**config.mk**
```make
export PLATFORM = asap7
export DESIGN_NAME = psum_accumulator
export DESIGN_NICKNAME = d
export VERILOG_FILES = /design/src/rtl/psum_accumulator.sv
export SDC_FILE = /design/constraint.sdc
export NUM_CORES = 1
export LEC_CHECK = 0
export ABC_CLOCK_PERIOD_IN_PS = 530
export BUFFER_PORTS_ARGS = -buffer_cell BUFx3_ASAP7_75t_R
export CORE_MARGIN = 1.5
export CORE_UTILIZATION = 50
export CORNER = TC
export DETAILED_ROUTE_END_ITERATION = 16
export PLACE_DENSITY = 0.73
export SETUP_SLACK_MARGIN = 5.0
export SLEW_MARGIN = 5
export SYNTH_ARGS = -nofsm -noshare
export SYNTH_HDL_FRONTEND = slang
export SYNTH_SLANG_ARGS = --single-unit
export TNS_END_PERCENT = 20
```
**constraint.sdc**
```tcl
# times in ps, capacitances in fF
create_clock -name clk -period 530 [get_ports clk]
set_input_delay 79.5 -clock clk [delete_from_list [all_inputs] [get_ports clk]]
set_output_delay 79.5 -clock clk [all_outputs]
set_load 5 [all_outputs]
```
**src/rtl/psum_accumulator.sv**
```systemverilog
// Vertical psum accumulator: drains the local PE psum FIFO, adds the psum from the row below,
// and forwards results through a small registered output FIFO, pulsing done once a pass has fully left.
module psum_accumulator #(
   parameter int ADDER_WIDTH = 32,
   parameter int CONFIG_BIT  = 5,
   parameter int OUT_DEPTH   = 4
) (
   input  logic                   clk,
   input  logic                   rstn,
   input  logic                   en,
   input  logic                   start,
   input  logic                   first_row,
   input  logic [CONFIG_BIT-1:0]  out_count,
   input  logic                   pe_psum_empty,
   input  logic [ADDER_WIDTH-1:0] pe_psum_din,
   output logic                   pe_psum_ren,
   input  logic                   up_valid,
   input  logic [ADDER_WIDTH-1:0] up_data,
   output logic                   up_ready,
   output logic                   out_valid,
   output logic [ADDER_WIDTH-1:0] out_data,
   input  logic                   out_ready,
   output logic                   busy,
   output logic                   done
);

   // state | meaning
   // IDLE  | waiting for start
   // RUN   | accumulating and pushing out_count results
   // DRAIN | all results pushed, waiting for the output FIFO to empty
   // DONE  | one-cycle done pulse, then back to IDLE
   typedef enum logic [1:0] {S_IDLE, S_RUN, S_DRAIN, S_DONE} state_t;

   localparam int PW = $clog2(OUT_DEPTH);
   localparam int CW = PW + 1;

   state_t                  state_q, state_d;
   logic                    first_row_q;
   logic [CONFIG_BIT-1:0]   out_count_q;
   logic [CONFIG_BIT-1:0]   count_q;
   logic [ADDER_WIDTH-1:0]  mem_q [OUT_DEPTH];
   logic [PW-1:0]           wr_ptr_q, rd_ptr_q;
   logic [CW-1:0]           occ_q;
   logic                    ofifo_full, ofifo_empty;
   logic                    fire, pop, load;
   logic [ADDER_WIDTH-1:0]  sum;

   assign ofifo_full  = (occ_q == CW'(OUT_DEPTH));
   assign ofifo_empty = (occ_q == '0);

   // Full FIFO blocks the push even if a pop happens this cycle.
   assign fire = (state_q == S_RUN) & en & ~pe_psum_empty & (first_row_q | up_valid) & ~ofifo_full;
   assign pop  = out_valid & out_ready;
   assign sum  = pe_psum_din + (first_row_q ? '0 : up_data);

   assign pe_psum_ren = fire;
   assign up_ready    = fire & ~first_row_q;
   assign out_valid   = en & ~ofifo_empty;
   assign out_data    = ofifo_empty ? '0 : mem_q[rd_ptr_q];
   assign busy        = (state_q != S_IDLE);

   always_comb begin
      state_d = state_q;
      load    = 1'b0;
      done    = 1'b0;
      case (state_q)
         S_IDLE: begin
            if (start && en) begin
               load    = 1'b1;
               state_d = (out_count == '0) ? S_DONE : S_RUN;
            end
         end
         S_RUN: begin
            if (fire && (count_q == out_count_q - CONFIG_BIT'(1)))
               state_d = S_DRAIN;
         end
         S_DRAIN: begin
            if (en && (ofifo_empty || ((occ_q == CW'(1)) && pop)))
               state_d = S_DONE;
         end
         S_DONE: begin
            done = en;
            if (en)
               state_d = S_IDLE;
         end
         default: state_d = S_IDLE;
      endcase
   end

   always_ff @(posedge clk or negedge rstn) begin
      if (!rstn) begin
         state_q     <= S_IDLE;
         first_row_q <= 1'b0;
         out_count_q <= '0;
         count_q     <= '0;
         wr_ptr_q    <= '0;
         rd_ptr_q    <= '0;
         occ_q       <= '0;
      end else begin
         state_q <= state_d;
         if (load) begin
            first_row_q <= first_row;
            out_count_q <= out_count;
            count_q     <= '0;
         end else if (fire) begin
            count_q <= count_q + CONFIG_BIT'(1);
         end
         if (fire)
            wr_ptr_q <= wr_ptr_q + PW'(1);
         if (pop)
            rd_ptr_q <= rd_ptr_q + PW'(1);
         if (fire && !pop)
            occ_q <= occ_q + CW'(1);
         else if (!fire && pop)
            occ_q <= occ_q - CW'(1);
      end
   end

   // Storage needs no reset: occupancy and pointers define what is valid.
   always_ff @(posedge clk) begin
      if (fire)
         mem_q[wr_ptr_q] <= sum;
   end

endmodule

```
== After elaboration in Yosys (flattened, before gate mapping) ==
Memory sizes are Yosys's and may differ from the RTL's.
Cells that the tools add are included.
Storage, ports and cells
  flip-flop bits (word level): 20
  RAM bits: 128
  bits of input ports: 77
  word-level logic and storage cells: 70
  memories: 1
Cells by class
  add/sub/neg operators: 7
  equality and inequality tests: 10
  muxes and demuxes: 17
  bitwise gates (word level): 12
  reduce and logical (&&, ||, !) cells: 16
Memory list
  mem_q: words 4, bits a word 32, rd ports 1, clocked after Yosys merged registers in 0, write ports 1, line 41  | logic [ADDER_WIDTH-1:0] mem_q [OUT_DEPTH];
Operators with widths (count)
  32-bit two-way mux: 2
  32-bit adder: 1
  2-bit two-way mux: 5
  5-bit two-way mux: 2
  2-bit case mux with 4 select lines: 1
  1-bit bitwise AND: 7
  1-bit logical AND: 6
  3-bit two-way mux: 2
  2-bit != test, second input constant: 3
  2-bit nonzero test: 3
  5-bit by 1-bit adder with 5-bit output, second input constant: 1
  5-bit == test: 1
  5-bit zero test: 1
  1-bit two-way mux: 5
  5-bit by 1-bit subtractor with 5-bit output, second input constant: 1
  2-bit by 1-bit adder with 2-bit output, second input constant: 2
  2-bit == test, second input constant: 2
  1-bit NOT: 4
  4-bit AND reduction: 1
  3-bit by 1-bit adder with 3-bit output, second input constant: 1
  3-bit by 1-bit == test with 1-bit output, second input constant: 1
  3-bit == test, second input constant: 1
  3-bit zero test: 1
  3-bit by 1-bit subtractor with 3-bit output, second input constant: 1
  other kinds (6): 7

== Longest topological paths before layout ==
Gate-level depths: netlist of run 1.
  depth in word-level cells: 9
  depth in mapped cells: 17
  mapped depth without buffers: 11

== Worst setup path before layout of run 1 ==
No wires, ideal clock.
  path kind: register -> register
  start point: register first_row_q
  end point: memory mem_q[0][28]
  arrival: 552.0 ps
  data required time: 510.2 ps
  setup slack: -41.8 ps
  stages on the path, launching flop included: 18
  path buffers: 6
  clock period less this slack: 571.8 ps
  cells stage by stage: DFFASRHQNx1 > BUFx6f > BUFx12f > BUFx4f > BUFx3 > BUFx2 > BUFx2 > AND3x1 > INVx1 > FAx1 > OA221x2 > AOI221x1 > AO31x2 > AO221x1 > NAND2x1 > AND5x1 > OA21x2 > OA31x2
On the way
  longest elaborated chain between the ends: 5
RTL lines
  from (decl): line 38  | logic first_row_q;
  from (signal assigned): line 102  | first_row_q <= first_row;
  branches (longest 5 deep; another with 32-bit adder)
  to (decl): line 41
Parallel ways; which one is timed is not known.

== Final worst setup path of run 1 ==
  start point: register first_row_q
  end point: output port up_ready
On the way
  longest elaborated chain between the ends: 4
RTL lines
  1-bit OR: line 52  | assign fire = (state_q == S_RUN) & en & ~pe_psum_empty & (first_row_q | up_valid) & ~ofifo_full;
  1-bit bitwise AND (2 in series): line 52
  1-bit bitwise AND (*): line 57  | assign up_ready = fire & ~first_row_q;
  to (decl): line 19  | output logic up_ready,
Every way passes the cells marked *; elsewhere a longest branch is shown, timed or not.

==> results of run 1 <==
## metal layers
metal | routed length (um) | GRT usage [%]
M7 | 0 | 0
M6 | 0 | 0
M5 | 108 | 2.429
M4 | 262 | 2.085
M3 | 1583 | 16.78
M2 | 1432 | 21.85
## critical path, stage by stage (launching register included)
cell         delay [ps]
DFFASRHQNx1          84
INVx2                52
NOR2x1               24
OR3x1                69
INVx2                42
AND2x2               29
BUFx3                23
## repair_timing
action	4_1_cts	5_1_grt
hold buffers	1	0
endpoints found under the setup margin	0	1
gates resized for setup	0	1
endpoints found under the hold margin	20	0
## worst min-delay path by stage
stage	slack [ps]	end	start	cells after the start
after floorplan	58	count_q[0]	rstn	0
after global placement	65	mem_q[1][1]	mem_q[1][1]	2
after detailed placement	65	mem_q[3][1]	mem_q[3][1]	2
after CTS	8	out_count_q[3]	rstn	2
after global routing	7	out_count_q[3]	rstn	2
final	12	out_count_q[2]	rstn	2
## layout make-up
class / count / area [um^2]
timing repair buffer: 128 / 11.59
tap: 134 / 3.907
inverter: 140 / 6.153
sequential: 148 / 44.91
tie: 20 / 0.8748
fill: 1824 / 149.5
multi-input combinational: 1001 / 108.6
clock inverter: 8 / 0.6998
clock buffer: 24 / 4.957
## registers in the layout, summed over array words and instances, names as in the netlist
signal       flops
mem_q          128
wr_ptr_q         2
count_q          5
rd_ptr_q         2
first_row_q      1
out_count_q      5
occ_q            3
state_q          2
## synth_stat cells, types with 10 or more instances
library cell / count / area (um^2)
NAND2x1: 199 / 17.41
OA21x2: 181 / 18.47
INVx1: 139 / 6.080
DFFHQNx1: 128 / 37.32
BUFx2: 98 / 7.144
OA211x2: 90 / 10.50
XNOR2x2: 77 / 12.35
AO21x1: 69 / 6.036
AND2x2: 68 / 5.949
AND3x1: 56 / 4.899
OR3x1: 38 / 3.324
OAI21x1: 29 / 3.383
NOR2x1: 24 / 2.100
DFFASRHQNx1: 20 / 7.582
OR2x2: 20 / 1.750
XOR2x2: 18 / 2.887
AND5x1: 15 / 1.750
OR4x1: 11 / 1.123
OA31x2: 10 / 2.187
## power by group through the flow
| stage | logic (mW) | clock network (mW) | registers, mW |
|---|---|---|---|
| global route | 1.52 | 0.348 | 0.737 |
| floorplan | 1.25 | 0 | 0.725 |
| global placement | 1.45 | 0 | 0.737 |
| detailed placement | 1.45 | 0 | 0.739 |
| CTS | 1.46 | 0.339 | 0.728 |
| finish | 1.45 | 0.335 | 0.727 |
## stage by stage
stage / utilization, % / setup slack (ps) / instance area [um^2] / total power [mW] / cells
global route: 54.87 / 20.57 / 181.7 / 2.605 / 1603
finish: 54.87 / 39.80 / 181.7 / 2.514 / 1603
floorplan: - / 5.229 / 169.7 / 1.979 / 1422
CTS: 54.86 / 12.61 / 181.7 / 2.525 / 1603
global placement: 53.13 / 67.57 / 176.0 / 2.183 / 1570
detailed placement: 53.13 / 62.89 / 176.0 / 2.193 / 1570
## cells by family (layout without fill, tap and decap cells)
kind of cell,after synthesis,count (layout),synth area share [%]
buffers and inverters,253,300,8.885
and+or+nand+nor,455,455,24.58
DFF,148,148,26.65
xor gates and xnor gates,98,98,9.352
adders and majority gates,9,9,0.7440
other,1,20,0.02595
AOI/OAI and AO/OA,439,439,29.77
==> metrics.cfg, run 1 <==
[timing]
setup_viol=0
timing.setup.tns_ps=0
finalClockSkew_ps=9.129
hold_viol=0
fmax_mhz=2040
max_slew_margin_pct=30.35
rsz0062_at_grt=no
finalCritPeriodShare_pct=92.49
hold-worst-slack_ps=11.89
maxSlewViolCount=0
period_minus_slack_ps=490.2
tightest_slew_ps=222.9

[routing]
ant_nets=0
drt_first_pass_iters=4
wl_per_cell_um=2.112
routed_wl_mm=3.386
via_per_inst=7.593
drc=0
first_iter_violations=324
vias=12170

[die]
initial_utilization_pct=50.89
rows=67
coreArea_um2=331.2
die_w_um=21.36
io_pins=114
die_y_um=21.36
dieArea_um2=456.2

[run_status]
status=finished clean

[critical_path]
r2r_end=mem_q[1][30]
r2r_slack_ps=52
cp.arrival_ps=411
crit_path_start=first_row_q
required_ps=451
crit_fanout=17
start_kind=flop
reg2regPathDepth=9
end_kind=output port
path_class=reg -> out
r2r-start=first_row_q
endpoint=up_ready

[pwr]
power.share.clock_pct=13.3
switching_share_pct=38.10
p_int_mw=1.556
comb_power_share_pct=57.8
p_per_area_mw_per_mm2=13840
leakage_nw=152.7
ir_drop_v=0.005245
power_switching_mw=0.9577
seqPwrFrac_pct=28.9

[logic_synthesis]
syn_area_um2=168.5
ys_seq_area_share_pct=26.65
ys_types=45
yosys_warnings=1
netlist_instances=1403
synthArstFlopShare_pct=13.51
ys.flop_type=DFFHQNx1
avgSynthCellArea_um2=0.1201
ys_ff_latch=148

[global_routing]
grt.total_usage_pct=8.853
grt_first_pass_wirelength_mm=5.351
grt_max_degree=131
grt-ovfl-total=0
grt_pass1_vias=10890

[clocking]
ctsHtreeMaxLevel=4
cts_num_sinks=148
cts_root_buf=BUFx4
cts_tree=done
clock_path_buffers=2
cts_buffers=17
cts_setup_buffers=0
clk_latency_ps=88
clk_pin_slew_worst_paths_ps=17

[placement]
hpwlAfterDp_mm=2.494
port_buffers=113
routabilityCongestion=0.5848

[layout]
final_cell_mix=199 x NAND2x1, 181 x OA21x2, 138 x INVx1
layout_commonest_cell=NAND2x1
n_antenna_cell=0
fin_nets=1534
drive_gt1_share_pct=44.79
area_delta_synth_final_pct=7.812

[flow_run]
drv_cap=0

[min_path]
hp-class=in -> async

No activity file was read; power rests on OpenSTA's default activity.
==> run 2: changes to the inputs <==
Settings changed: CELL_PAD_IN_SITES_DETAIL_PLACEMENT set to 2, CELL_PAD_IN_SITES_GLOBAL_PLACEMENT set to 2, CORE_UTILIZATION 50 to 36, PLACE_DENSITY 0.73 to not set, PLACE_DENSITY_LB_ADDON set to 0.1.
==> metrics.cfg, run 2 (same netlist as run 1, synthesis figures left out) <==
[global_routing]
grt_max_degree=81
grt-ovfl-total=0
grt_first_pass_wirelength_mm=6.434
grt_pass1_vias=11760
grt.total_usage_pct=8.244

[routing]
via_per_inst=7.554
ant_nets=0
drt_first_pass_iters=4
vias=12340
first_iter_violations=249
wl_per_cell_um=2.550
routed_wl_mm=4.164
drc=0

[placement]
routabilityCongestion=0.5330
place_area_um2=177.6
pre_cts_ws_ps=64.14
port_buffers=113
hpwlAfterDp_mm=3.128

[critical_path]
required_ps=591
critical-path-top-delay-family=simple AND/OR/NAND/NOR gates
crit_chain=BUFx6f > BUFx24 > AND2x2 > AND3x1 > OR3x1 > AO21x1 > AO221x1 > AO21x1 > NOR3x1 > OA31x2
cp.arrival_ps=555
slowest_stage=DFFASRHQNx1
r2r_end=mem_q[2][31]
r2r_slack_ps=36
path_buf_inv=2
end_kind=flop
crit_fanout=80
r2r-start=first_row_q
start_kind=flop
cpMostUsedCell=AO21x1
slowest_delay_ps=81
path_class=reg -> reg
reg2regPathDepth=10

[min_path]
whs_path_depth=2
min_to=out_count_q[0]
hp-class=in -> reg
holdCritStartpoint=out_count[0]

[layout]
top_register=mem_q
area_delta_synth_final_pct=10.47
reg_top3=mem_q: 128 flops, count_q: 5 flops, out_count_q: 5 flops
final_cell_mix=199 x NAND2x1, 181 x OA21x2, 138 x INVx1
largest_reg_flops=128
fin_area_um2=186.2
drive_gt1_share_pct=45.08
fin_nets=1540
layout_commonest_cell=NAND2x1
fin_util_pct=40.41
n_antenna_cell=0

[timing]
max_slew_margin_pct=47.00
hold_viol=0
period_minus_slack_ps=494.1
finalClockSkew_ps=8.518
tightest_slew_ps=169.6
rsz0062_at_grt=no
setup_viol=0
timing.setup.tns_ps=0
setup_ws_ps=35.88
finalCritPeriodShare_pct=93.23
maxSlewViolCount=0
fmax_mhz=2024

[pwr]
leakage_nw=158.3
ir_drop_v=0.006716
power_mw=2.681
p_per_area_mw_per_mm2=14400

[die]
die_w_um=24.64
initial_utilization_pct=36.58
rows=79
coreArea_um2=460.7
dieArea_um2=606.9
io_pins=114
die_y_um=24.64

[clocking]
cts_buffers=17
cts_num_sinks=148
ctsHtreeMaxLevel=4
clk_pin_slew_worst_paths_ps=14
clock_path_buffers=2
clk_latency_ps=80
cts_tree=done
cts_root_buf=BUFx8

[flow_run]
drv_cap=0

[run_status]
status=finished clean

[run 2: through the flow]
stage / hold slack (ps) / instances
after detailed placement: 65.49 / 1600
after global placement: 64.71 / 1600
final: 19.20 / 1633
after floorplan: 58.34 / 1422
after CTS: 11.71 / 1633
after global routing: 14.14 / 1633
[run 2: repair_timing]
action | 4_1_cts | 5_1_grt
hold buffers | 1 | 0
setup endpoints to repair | 1 | 1
gates resized for setup | 1 | 1
setup buffers | 0 | 0
hold endpoints to repair | 16 | 0
[run 2: how the worst max path moves through the flow]
stage | start | endpoint | slack [ps] | cells after the start
3_5_place_dp | pe_psum_din[0] | mem_q[0][28] | 64 | 12
3_3_place_gp | pe_psum_din[0] | mem_q[0][28] | 66 | 12
6_report | first_row_q | mem_q[2][31] | 36 | 10
5_1_grt | first_row_q | up_ready | 23 | 7
4_1_cts | first_row_q | up_ready | 9 | 7
2_1_floorplan | first_row_q | mem_q[0][28] | 5 | 17
[run 2: layout make-up]
type	count	area (um^2)
Clock buffer	23	7.144
Multi-Input combinational cell	1001	108.6
Fill cell	2802	274.6
Tie cell	20	0.8748
Inverter	140	6.153
Timing Repair Buffer	134	12.58
Tap cell	158	4.607
Sequential cell	148	44.91
Clock inverter	9	1.283
[run 2: layer usage]
metal  wire [um]  GRT usage (%)  vias to the layer above
M1             -              -                     4905
M3          1951          15.99                      334
M4           177          2.164                       89
M2          1905          19.87                     7007
M6             0              0                        0
M5           130          2.189                        0
M7             0              0                        -
[run 2: report_power, final]
part	switching (mW)	internal, mW	total (mW)
registers	0.126	0.608	0.734
clock network	0.162	0.299	0.461
logic	0.723	0.762	1.49
total	1.01	1.67	2.68
[run 2: worst register-to-register path: stages (launching register included)]
cell and delay (ps):
DFFASRHQNx1 81, BUFx6f 35, BUFx24 34, AND2x2 108
AND3x1 21, OR3x1 40, AO21x1 30, AO221x1 30
AO21x1 29, NOR3x1 32, OA31x2 35
==> run 3: changes to the inputs <==
Settings changed: RECOVER_POWER set to 25.
==> metrics.cfg, run 3 (same netlist as run 1, synthesis figures left out) <==
[clocking]
ctsHtreeMaxLevel=4
cts_root_buf=BUFx8
cts_tree=done
clk_latency_ps=80
cts_buffers=17
clk_pin_slew_worst_paths_ps=14
cts_num_sinks=148
clock_path_buffers=2

[timing]
finalCritPeriodShare_pct=93.23
setup_viol=0
timing.setup.tns_ps=0
finalClockSkew_ps=8.522
fmax_mhz=2024
maxSlewViolCount=0
rsz0062_at_grt=no
tightest_slew_ps=274.7
period_minus_slack_ps=494.1
hold_viol=0
max_slew_margin_pct=14.17
hold-worst-slack_ps=19.20

[pwr]
leakage_nw=157.9
ir_drop_v=0.006719
power_mw=2.680
p_per_area_mw_per_mm2=14410

[layout]
fin_nets=1540
area_delta_synth_final_pct=10.39
fin_util_pct=40.38
reg_top3=mem_q: 128 flops, count_q: 5 flops, out_count_q: 5 flops
final_cell_mix=199 x NAND2x1, 181 x OA21x2, 138 x INVx1
top_register=mem_q
n_fill_cell=2801
layout_commonest_cell=NAND2x1
drive_gt1_share_pct=45.08
largest_reg_flops=128
n_antenna_cell=0
fin_area_um2=186.0

[min_path]
hp-class=in -> reg
holdCritStartpoint=out_count[0]

[critical_path]
reg2regPathDepth=10
start_kind=flop
crit_fanout=80
crit_path_start=first_row_q
path_class=reg -> reg
required_ps=591
cp.arrival_ps=555
r2r-start=first_row_q
endpoint=mem_q[2][31]
r2r_end=mem_q[2][31]
r2r_slack_ps=36
end_kind=flop

[die]
die_w_um=24.64
coreArea_um2=460.7
dieArea_um2=606.9
die_y_um=24.64
rows=79
initial_utilization_pct=36.58
io_pins=114

[run_status]
status=finished clean

[routing]
first_iter_violations=249
routed_wl_mm=4.164
wl_per_cell_um=2.550
drt_first_pass_iters=4
vias=12310
via_per_inst=7.538
drc=0
ant_nets=0

[placement]
place_area_um2=177.6
port_buffers=113
routabilityCongestion=0.5330
hpwlAfterDp_mm=3.128

[global_routing]
grt.total_usage_pct=8.244
grt_max_degree=81
grt_pass1_vias=11760
grt_first_pass_wirelength_mm=6.434
grt-ovfl-total=0

[flow_run]
drv_cap=0

-- run 3: layout make-up --
type                            instances  area [um^2]  area share, %
Tap cell                              158        4.607          2.476
Clock buffer                           23        7.144          3.840
Sequential cell                       148        44.91          24.14
Clock inverter                          9        1.283         0.6897
Inverter                              140        6.153          3.307
Tie cell                               20       0.8748         0.4702
Timing Repair Buffer                  134        12.45          6.693
Multi-Input combinational cell       1001        108.6          58.39
-- run 3: repair_timing --
action,CTS,global route
endpoints found under the hold margin,16,0
resized for setup,1,1
endpoints found under the setup margin,1,1
setup buffers,0,0
hold buffers,1,0
-- run 3: worst max-delay path: stages (launching register included) --
cell and delay [ps]:
DFFASRHQNx1 81, BUFx6f 35, BUFx24 33, AND2x2 57, AND3x1 21, OR3x1 40, AO21x1 30, AO221x1 30
AO21x1 29, NOR3x1 31, OA31x2 35
-- run 3: stage by stage --
stage	setup slack, ps	instances
final	35.89	1633
after global routing	22.89	1633
after CTS	8.855	1633
after detailed placement	64.14	1600
after global placement	66.08	1600
after floorplan	5.229	1422
-- run 3: power by group --
group	switching [mW]	leakage (nW)	total [mW]	internal (mW)
registers	0.126	32.0	0.734	0.608
clock network	0.162	12.4	0.461	0.299
logic	0.723	114	1.48	0.762
-- run 3: how the worst min path moves through the flow --
stage	slack [ps]	to	cells past startpoint
after global routing	14	out_count_q[4]	2
after global placement	65	mem_q[1][1]	2
final	19	out_count_q[0]	2
after floorplan	58	count_q[0]	0
after detailed placement	65	mem_q[1][1]	2
after CTS	12	out_count_q[4]	2
-- run 3: per-layer routing --
metal | up-vias | wire [um] | track usage, %
M1 | 4905 | - | -
M2 | 6977 | 1904 | 19.87
M3 | 338 | 1949 | 15.99
M4 | 89 | 179 | 2.164
M5 | 0 | 130 | 2.189
M6 | 0 | 0 | 0
M7 | - | 0 | 0
